## src/rtl/form_and_function_cpu.sv

```systemverilog
// Single-cycle 8-bit register CPU: four registers, carry flag, output latch with
// pad enable, and a 7-segment hex digit display.
module form_and_function_cpu (
    input  logic       clk,
    input  logic       rst_n,
    input  logic       ena,
    input  logic [7:0] ui_in,
    input  logic [7:0] uio_in,
    output logic [7:0] uo_out,
    output logic [7:0] uio_out,
    output logic [7:0] uio_oe
);

    typedef enum logic [3:0] {
        OP_NOP  = 4'h0, OP_MOV  = 4'h1, OP_ADD  = 4'h2, OP_SUB  = 4'h3,
        OP_AND  = 4'h4, OP_OR   = 4'h5, OP_XOR  = 4'h6, OP_NOT  = 4'h7,
        OP_SHL  = 4'h8, OP_SHR  = 4'h9, OP_LDI  = 4'hA, OP_OUT  = 4'hB,
        OP_INC  = 4'hC, OP_DEC  = 4'hD, OP_DISP = 4'hE, OP_SWAP = 4'hF
    } opcode_t;

    logic [7:0] regs_reg [4];
    logic       carry_reg, carry_next;
    logic [3:0] disp_reg, disp_next;
    logic [7:0] out_reg, out_next;
    logic       oe_reg, oe_next;

    opcode_t    op;
    logic [1:0] rd, rs;
    logic [7:0] a, b, result;
    logic       reg_we;
    logic [8:0] sum9;
    logic [6:0] seg;

    assign op = opcode_t'(ui_in[7:4]);
    assign rd = ui_in[3:2];
    assign rs = ui_in[1:0];
    // Both operands are read before the write, so rd==rs sees the old value.
    assign a  = regs_reg[rd];
    assign b  = regs_reg[rs];

    always_comb begin
        result     = a;
        reg_we     = 1'b0;
        carry_next = carry_reg;
        disp_next  = disp_reg;
        out_next   = out_reg;
        oe_next    = oe_reg;
        sum9       = {1'b0, a} + {1'b0, b};
        case (op)
            OP_NOP:  ;
            OP_MOV:  begin result = b; reg_we = 1'b1; end
            OP_ADD:  begin result = sum9[7:0]; carry_next = sum9[8]; reg_we = 1'b1; end
            OP_SUB:  begin result = a - b; carry_next = (a < b); reg_we = 1'b1; end
            OP_AND:  begin result = a & b; carry_next = 1'b0; reg_we = 1'b1; end
            OP_OR:   begin result = a | b; carry_next = 1'b0; reg_we = 1'b1; end
            OP_XOR:  begin result = a ^ b; carry_next = 1'b0; reg_we = 1'b1; end
            OP_NOT:  begin result = ~a; carry_next = 1'b0; reg_we = 1'b1; end
            OP_SHL:  begin result = {a[6:0], 1'b0}; carry_next = a[7]; reg_we = 1'b1; end
            OP_SHR:  begin result = {1'b0, a[7:1]}; carry_next = a[0]; reg_we = 1'b1; end
            OP_LDI:  begin result = uio_in; oe_next = 1'b0; reg_we = 1'b1; end
            OP_OUT:  begin out_next = a; oe_next = 1'b1; end
            OP_INC:  begin result = a + 8'd1; carry_next = (a == 8'hFF); reg_we = 1'b1; end
            OP_DEC:  begin result = a - 8'd1; carry_next = (a == 8'h00); reg_we = 1'b1; end
            OP_DISP: disp_next = a[3:0];
            OP_SWAP: begin result = {a[3:0], a[7:4]}; reg_we = 1'b1; end
            default: ;
        endcase
    end

    always_ff @(posedge clk) begin
        if (rst_n) begin
            for (int i = 0; i < 4; i++) regs_reg[i] <= 8'h00;
            carry_reg <= 1'b0;
            disp_reg  <= 4'h0;
            out_reg   <= 8'h00;
            oe_reg    <= 1'b0;
        end else if (ena) begin
            if (reg_we) regs_reg[rd] <= result;
            carry_reg <= carry_next;
            disp_reg  <= disp_next;
            out_reg   <= out_next;
            oe_reg    <= oe_next;
        end
    end

    always_comb begin
        seg = 7'h00;
        case (disp_reg)
            4'h0: seg = 7'h3F; 4'h1: seg = 7'h06; 4'h2: seg = 7'h5B; 4'h3: seg = 7'h4F;
            4'h4: seg = 7'h66; 4'h5: seg = 7'h6D; 4'h6: seg = 7'h7D; 4'h7: seg = 7'h07;
            4'h8: seg = 7'h7F; 4'h9: seg = 7'h6F; 4'hA: seg = 7'h77; 4'hB: seg = 7'h7C;
            4'hC: seg = 7'h39; 4'hD: seg = 7'h5E; 4'hE: seg = 7'h79; 4'hF: seg = 7'h71;
            default: seg = 7'h00;
        endcase
    end

    assign uo_out  = {carry_reg, seg};
    assign uio_out = out_reg;
    assign uio_oe  = {8{oe_reg}};

endmodule

```

## config.mk

```make
export PLATFORM = ihp-sg13g2
export DESIGN_NAME = form_and_function_cpu
export DESIGN_NICKNAME = d
export VERILOG_FILES = /design/src/rtl/form_and_function_cpu.sv
export SDC_FILE = /design/constraint.sdc
export NUM_CORES = 1
export LEC_CHECK = 0
export BUFFER_PORTS_ARGS = -buffer_cell sg13g2_buf_2
export CORE_UTILIZATION = 40
export DETAILED_ROUTE_END_ITERATION = 8
export PLACE_DENSITY_LB_ADDON = 0.15
export RECOVER_POWER = 100
export SETUP_SLACK_MARGIN = 0.4
export SLEW_MARGIN = 40
export SYNTH_ARGS = -nofsm -noshare
export SYNTH_HDL_FRONTEND = slang
export SYNTH_SLANG_ARGS = --single-unit
```

## constraint.sdc

```tcl
create_clock -name clk -period 2.2 [get_ports clk]
set_input_delay 0.55 -clock clk [delete_from_list [all_inputs] [get_ports clk]]
set_output_delay 0.55 -clock clk [all_outputs]
set_load 0.005 [all_outputs]
```

==> results of run 1 <==
-- layout by cell type (no fill, tap or decap), drive strengths merged, types with 29 or more instances in the layout --
cell      n
nor2b    33
mux2     29
a21oi    34
dfrbpq   53
tiehi    53
nand2    64
buf     247
a22oi    37
nand3    32
nor2     62
o21ai    55
-- layer usage --
layer,up-vias,global-route usage [%]
Metal1,2857,-
Metal2,2611,21.4
Metal3,239,14.1
Metal4,4,0.578
Metal5,-,0
-- power breakdown --
part	switching, mW	internal [mW]
logic	0.214	0.191
clock network	0.245	0.305
registers	0.00692	1.31
-- worst paths after layout --
| kind | endpoint | cells past startpoint | from | slack (ps) |
|---|---|---|---|---|
| setup / recovery | regs_reg[1][4]$_SDFFCE_PN0P_ | 14 | ui_in[2] | 40 |
| hold / removal | uio_out[6]$_SDFFE_PP0P_ | 2 | uio_out[6]$_SDFFE_PP0P_ | 300 |
| setup reg to reg | regs_reg[1][4]$_SDFFCE_PN0P_ | 12 | regs_reg[2][1]$_SDFFCE_PN0P_ | 350 |
| hold reg to reg | uio_out[6]$_SDFFE_PP0P_ | 2 | uio_out[6]$_SDFFE_PP0P_ | 300 |
-- cell type report --
type | count | area (sq um)
fill | 1420 | 11300
multi-input combinational | 529 | 5890
sequential | 53 | 2600
timing repair buffer | 238 | 2440
tie | 53 | 385
clock buffer | 9 | 212
inverter | 22 | 134
clock inverter | 3 | 16.3
-- synthesized netlist by cell type (2+ instances only) --
| cell type | instances | area (sq um) |
|---|---|---|
| nand3b_1 | 11 | 140 |
| buf_8 | 6 | 142 |
| nor3_1 | 18 | 163 |
| buf_2 | 22 | 200 |
| dlygate4sd2_1 | 2 | 29.0 |
| nand4_1 | 10 | 109 |
| buf_4 | 10 | 145 |
| nor2_1 | 58 | 421 |
| and2_1 | 21 | 191 |
| and3_1 | 5 | 63.5 |
| nor4_1 | 9 | 98.0 |
| buf_1 | 35 | 254 |
| inv_1 | 21 | 114 |
| or3_1 | 5 | 63.5 |
| mux4_1 | 16 | 610 |
| nand2_1 | 63 | 457 |
| nor2b_1 | 32 | 290 |
| a21o_1 | 19 | 241 |
| or4_1 | 3 | 43.5 |
| nand3_1 | 32 | 290 |
| xnor2_1 | 11 | 160 |
| xor2_1 | 7 | 102 |
| a21oi_1 | 33 | 299 |
| a221oi_1 | 15 | 218 |
| mux2_1 | 28 | 508 |
| or2_1 | 8 | 72.6 |
| nor2_2 | 4 | 43.5 |
| o21ai_1 | 55 | 499 |
| dfrbpq_1 | 53 | 2600 |
| nand2b_1 | 21 | 191 |
| a22oi_1 | 37 | 401 |
-- logic make-up (layout without fill, tap and decap cells) --
kind of cell	Yosys count	after routing	synth area share (%)
buf+inv	98	272	10.0
simple gates	306	306	29.2
xor+xnor	18	18	2.80
mux	45	45	12.2
other cells	1	53	0.0777
flops	53	53	27.8
compound gates	160	160	17.9
-- timing repair --
item                                    4_1_cts  5_1_grt
endpoints found under the setup margin       38       40
gates resized for setup                      39       30
cloned                                        0        0
setup buffers                                22       16
hold endpoints to repair                      0        0
pin swaps                                    23       12
-- worst min-delay path: stages, from the launching register on --
cell and delay, ps:
dfrbpq_1 170, nand2_1 30, a21oi_1 50
-- through the flow --
| stage | worst slack (ps) | hold slack (ps) |
|---|---|---|
| 6_report | 40.9 | 295 |
| 5_1_grt | -34.3 | 317 |
| 4_1_cts | 135 | 300 |
| 3_5_place_dp | -142 | 291 |
| 3_3_place_gp | -123 | 285 |
| 2_1_floorplan | 180 | 272 |
==> metrics.cfg, run 1 <==
[critical_path]
startpoint_type = primary input
max_stage_delay_ps = 280
end_kind = flop
crit_buf_inv = 6
path_class = in2reg
cp.arrival_ps = 2220
critPathTopFamily = buffers and inverters
cp_slowest_cell = mux4_1
path_cells = buf_16, buf_16, mux4_1, buf_2, buf_8, a22oi_1, nand3_1, buf_1, a21oi_2, a21oi_2, mux2_1, nand4_1, buf_1, mux2_1
worstPathRequired_ps = 2260
crit_fanout = 8

[clock_tree]
clock-sinks = 53
ctsHoldBuffers = 0
cts_max_level = 3
cts_tree = built
ctsRootBufferMaster = buf_8
numCtsBuffers = 9
clk_pin_slew_ps = 30
cts_buffer_depth = 2
insertion_delay_ps = 180

[yosys]
ys_dominant_reg_cell = dfrbpq_1
yosysUniqueCellTypes = 42
synth-seq-area-share_pct = 27.8
syn_area_sq_mm = 0.00934
ys_ff_latch = 53
syn_avg_cell_area_sq_um = 13.7
synth_cells = 681
yosysWarnings = 1

[layout]
stdcell_area_sq_mm = 0.0117
layout.nets = 925
largest_reg_flops = 32
fin_util_pct = 50.7
fin_cells = 907
antenna_cells = 0
area_delta_synth_final_pct = 25.0
final_layout_size_suffix_gt1_share_pct = 12.9

[die]
ios = 43
nWellTaps = 0
dieArea_sq_mm = 0.0353
num_rows = 40
coreArea_sq_mm = 0.0230
die_h_um = 188
start_util_pct = 40.6
die_w_um = 188

[timing]
maxSlewViolCount = 0
worst_pin_slew_ps = 291
hold_viol = 0
fin_crit_sh_pct = 98.1
period_minus_slack_ps = 2160
drv_fanout = 0
tns_ps = 0
rsz0062_at_grt = true
fmax_mhz = 463
skew_ps = 3.66
maxSlewHeadroom_pct = 88.4
setup_viol_count_final = 0

[global_routing]
grt_usage_pct = 8.80
antenna_found_initial = 0
grt_pass1_wl_um = 36400
grt-ovfl-total = 0
grt_pass1_vias = 5624
grt_max_degree = 9

[routing]
drtPass1Iterations = 5
vias = 5711
top_layer = Metal5
metal4_length_um = 1740
routed_wl_um = 23500
via_per_inst = 6.30
wl_per_cell_um = 25.9
drt-metal2-wl_um = 11400
ant_nets = 0
route.detailed.drc = 0
wl_metal3_um = 10400
drt_iter0_markers = 386

[hold_path]
hold_class = reg2reg

[place]
gp_congestion = 0.521
postPlaceCellArea_sq_mm = 0.0108
portBuffers = 42
hpwlAfterDp_um = 18500
placed_cells = 857

[power]
power_mw = 2.27
p_leak_nw = 764
powerDensity_mw_per_mm2 = 194
irDropWorstVdd_mv = 3.62

[job]
drv_cap = 0

[run_status]
status = completed

No activity file was read; power rests on OpenSTA's default activity.
==> run 2, diff against run 1 <==
ABC_AREA = 1   (was default)
==> run 2 against run 1 <==
Effect of this change:
- global-route usage up 0.26 points
- clock power about the same
- final area down 12%
- register-to-register slack better by 50 ps
- routed wire length down 12%
- non-clock buffer count down 29
- clock skew down 0.85 ps
- highest routed layer unchanged
- utilization up 3.6 points
==> metrics.cfg, run 2 <==
[routing]
drt_iter0_markers = 287  ; was 386
wl_per_cell_um = 23.2  ; was 25.9 um
ant_nets = 0  ; unchanged
vias = 5159  ; was 5711
routed_wl_um = 20700  ; was 23500 um
route.detailed.drc = 0  ; unchanged
via_per_inst = 5.76  ; was 6.30
drtPass1Iterations = 4  ; was 5

[layout]
layout.nets = 913  ; was 925
final_common_cell = buf_1  ; unchanged
fillCellCount = 1198  ; was 1420
stdcell_area_sq_mm = 0.0103  ; was 0.0117 sq mm
final_cell_mix = 157 x buf_1, 103 x nand2_1, 78 x o21ai_1  ; was 162 x buf_1, 60 x nand2_1, 58 x nor2_1
area_delta_synth_final_pct = 32.8  ; was 25.0%
final_layout_size_suffix_gt1_share_pct = 19.9  ; was 12.9%
fin_cells = 895  ; was 907
antenna_cells = 0  ; unchanged
largest_reg_flops = 32  ; unchanged

[yosys]
synth_cells = 647  ; was 681
yosysTopAreaCellShare_pct = 33.6  ; was 27.8%
ys_ff_latch = 53  ; unchanged
ys_top_cells_by_area = dfrbpq_1 34%, nand2_1 13%, o21ai_1 9.2%  ; was dfrbpq_1 28%, mux4_1 6.5%, mux2_1 5.4%
syn_area_sq_mm = 0.00773  ; was 0.00934 sq mm
yosysWarnings = 1  ; unchanged
yosysUniqueCellTypes = 33  ; was 42
synthMuxAreaShare_pct = 0  ; was 12.2%
synth_compound_area_share_pct = 20.2  ; was 17.9%
ys_dominant_reg_cell = dfrbpq_1  ; unchanged
synth_largest_area_cell = dfrbpq_1  ; unchanged
synthMostInstantiatedCell = nand2_1  ; unchanged
yosys.area_share.simple_pct = 34.2  ; was 29.2%
syn_avg_cell_area_sq_um = 11.9  ; was 13.7 sq um
synth_commonest_cells = 138 x nand2_1, 78 x o21ai_1, 68 x inv_1  ; was 63 x nand2_1, 58 x nor2_1, 55 x o21ai_1
synth_xor_area_share_pct = 1.69  ; was 2.80%
synth-seq-area-share_pct = 33.6  ; was 27.8%
synth_comb_area_leader = simple AND/OR/NAND/NOR gates  ; unchanged

[clock_tree]
clock-sinks = 53  ; unchanged
ctsRootBufferMaster = buf_8  ; unchanged
clk_pin_slew_ps = 30  ; about the same
cts_buffer_depth = 2  ; unchanged
cts_tree = built  ; unchanged
ctsHoldBuffers = 0  ; unchanged
numCtsBuffers = 9  ; unchanged
insertion_delay_ps = 180  ; about the same
cts_max_level = 3  ; unchanged

[timing]
setup_viol_count_final = 0  ; unchanged
period_minus_slack_ps = 2090  ; was 2160 ps
skew_ps = 2.81  ; was 3.66 ps
worst_pin_slew_ps = 325  ; was 291 ps
drv_fanout = 0  ; unchanged
maxSlewViolCount = 0  ; unchanged
maxSlewHeadroom_pct = 87.1  ; was 88.4%
rsz0062_at_grt = true  ; unchanged
fmax_mhz = 478  ; was 463 MHz
tns_ps = 0  ; unchanged
hold_viol = 0  ; unchanged
fin_crit_sh_pct = 95.2  ; was 98.1%

[die]
coreArea_sq_mm = 0.0189  ; was 0.0230 sq mm
num_rows = 36  ; was 40
nWellTaps = 0  ; unchanged
dieArea_sq_mm = 0.0303  ; was 0.0353 sq mm
die_w_um = 174  ; was 188 um
start_util_pct = 40.9  ; was 40.6%
die_h_um = 174  ; was 188 um
ios = 43  ; unchanged

[hold_path]
hold_class = reg2reg  ; unchanged
min_to = regs_reg[0][7]$_SDFFCE_PN0P_  ; was uio_out[6]$_SDFFE_PP0P_
worst_hold_startpoint = regs_reg[0][7]$_SDFFCE_PN0P_  ; was uio_out[6]$_SDFFE_PP0P_
holdPathStages = 2  ; unchanged

[critical_path]
startpoint_type = primary input  ; unchanged
r2r_end = regs_reg[0][3]$_SDFFCE_PN0P_  ; was regs_reg[1][4]$_SDFFCE_PN0P_
worst-r2r-cell-count = 16  ; was 12
r2r_slack_ps = 400  ; was 350 ps
end_kind = flop  ; unchanged
crit_fanout = 8  ; unchanged
worstPathRequired_ps = 2260  ; about the same
path_class = in2reg  ; unchanged
rr_startpoint = regs_reg[3][3]$_DFFE_PP_  ; was regs_reg[2][1]$_SDFFCE_PN0P_
cp.arrival_ps = 2150  ; was 2220 ps

[place]
postPlaceCellArea_sq_mm = 0.00903  ; was 0.0108 sq mm
gp_congestion = 0.545  ; was 0.521
portBuffers = 42  ; unchanged
hpwlAfterDp_um = 15900  ; was 18500 um
placed_cells = 815  ; was 857

[run_status]
status = completed  ; unchanged

[global_routing]
grt_pass1_wl_um = 31800  ; was 36400 um
grt_usage_pct = 9.06  ; was 8.80%
grt_max_degree = 9  ; unchanged
antenna_found_initial = 0  ; unchanged
grt-ovfl-total = 0  ; unchanged
grt_pass1_vias = 5018  ; was 5624

[power]
p_leak_nw = 576  ; was 764 nW
powerDensity_mw_per_mm2 = 232  ; was 194 mW/mm^2
irDropWorstVdd_mv = 13.7  ; was 3.62 mV

[job]
drv_cap = 0  ; unchanged

[run 2: changes by cell type in the layout (fill, tap and decap cells not counted), sizes merged, moves of 12 or more]
| cell | before | now |
|---|---|---|
| nand2 | 64 | 157 |
| inv | 25 | 84 |
| buf | 247 | 218 |
| mux2 | 29 | 0 |
| nor2b | 33 | 4 |
| a21oi | 34 | 58 |
| o21ai | 55 | 78 |
| nand2b | 22 | 3 |
| a22oi | 37 | 19 |
| mux4 | 16 | 0 |
| a21o | 19 | 5 |
| and2 | 21 | 7 |
| a221oi | 15 | 3 |
[run 2: what timing repair did]
item / CTS / global route
setup endpoints to repair: 40 / 39
resized for setup: 73 / 54
pin swaps: 45 / 44
setup buffers: 47 / 21
[run 2: cells by family after synthesis]
group / count (synthesis)
AOI/OAI and AO/OA: 163
xor gates and xnor gates: 9
buffers and inverters: 106
DFF: 53
other: 1
and+or+nand+nor: 315
[run 2: worst max path at each step]
stage / startpoint / depth (start not counted) / end / slack, ps
2_1_floorplan: ui_in[2] / 19 / regs_reg[3][7]$_DFFE_PP_ / 320
3_3_place_gp: ui_in[2] / 15 / regs_reg[3][4]$_DFFE_PP_ / -40
3_5_place_dp: ui_in[0] / 16 / regs_reg[1][7]$_SDFFCE_PN0P_ / -70
4_1_cts: ui_in[2] / 19 / regs_reg[3][7]$_DFFE_PP_ / 290
5_1_grt: ui_in[2] / 18 / regs_reg[0][3]$_SDFFCE_PN0P_ / 30
6_report: ui_in[2] / 18 / regs_reg[0][3]$_SDFFCE_PN0P_ / 110
[run 2: final cells by class]
| class | count | area, sq um | share of cell area [%] |
|---|---|---|---|
| Timing Repair Buffer | 209 | 1970 | 19.2 |
| Tie cell | 53 | 385 | 3.75 |
| Inverter | 81 | 533 | 5.20 |
| Clock buffer | 9 | 212 | 2.07 |
| Sequential cell | 53 | 2600 | 25.3 |
| Clock inverter | 3 | 16.3 | 0.159 |
| Multi-Input combinational cell | 487 | 4550 | 44.4 |
[run 2: metrics by stage]
step           power, mW  utilization, %  setup slack [ps]  hold WS [ps]
4_1_cts             2.36            53.0               289           304
3_5_place_dp        1.74            47.9             -67.0           293
3_3_place_gp        1.73            47.9             -43.3           289
2_1_floorplan       1.60               -               320           271
6_report            2.38            54.4               106           301
5_1_grt             2.48            54.4              29.1           319
[run 2: routing by layer]
metal	vias to the layer above	track usage (%)	routed length, um
Metal1	2628	-	-
Metal2	2333	21.7	10100
Metal3	195	15.0	9440
Metal4	3	0.343	1190
Metal5	-	0	16
[run 2: critical path: stages]
cell	delay (ps)
buf_16	70
buf_16	80
a21oi_1	70
o21ai_1	70
nand2_2	80
nand2_1	90
buf_1	90
buf_1	70
buf_2	80
buf_1	70
buf_1	60
a22oi_1	80
nand4_1	130
nor3_1	150
nand4_1	210
buf_1	120
nand2_1	40
o21ai_1	50
[run 2: power breakdown]
group	switching [mW]	internal, mW
Clock	0.247	0.306
Sequential	0.00929	1.33
Combinational	0.292	0.197
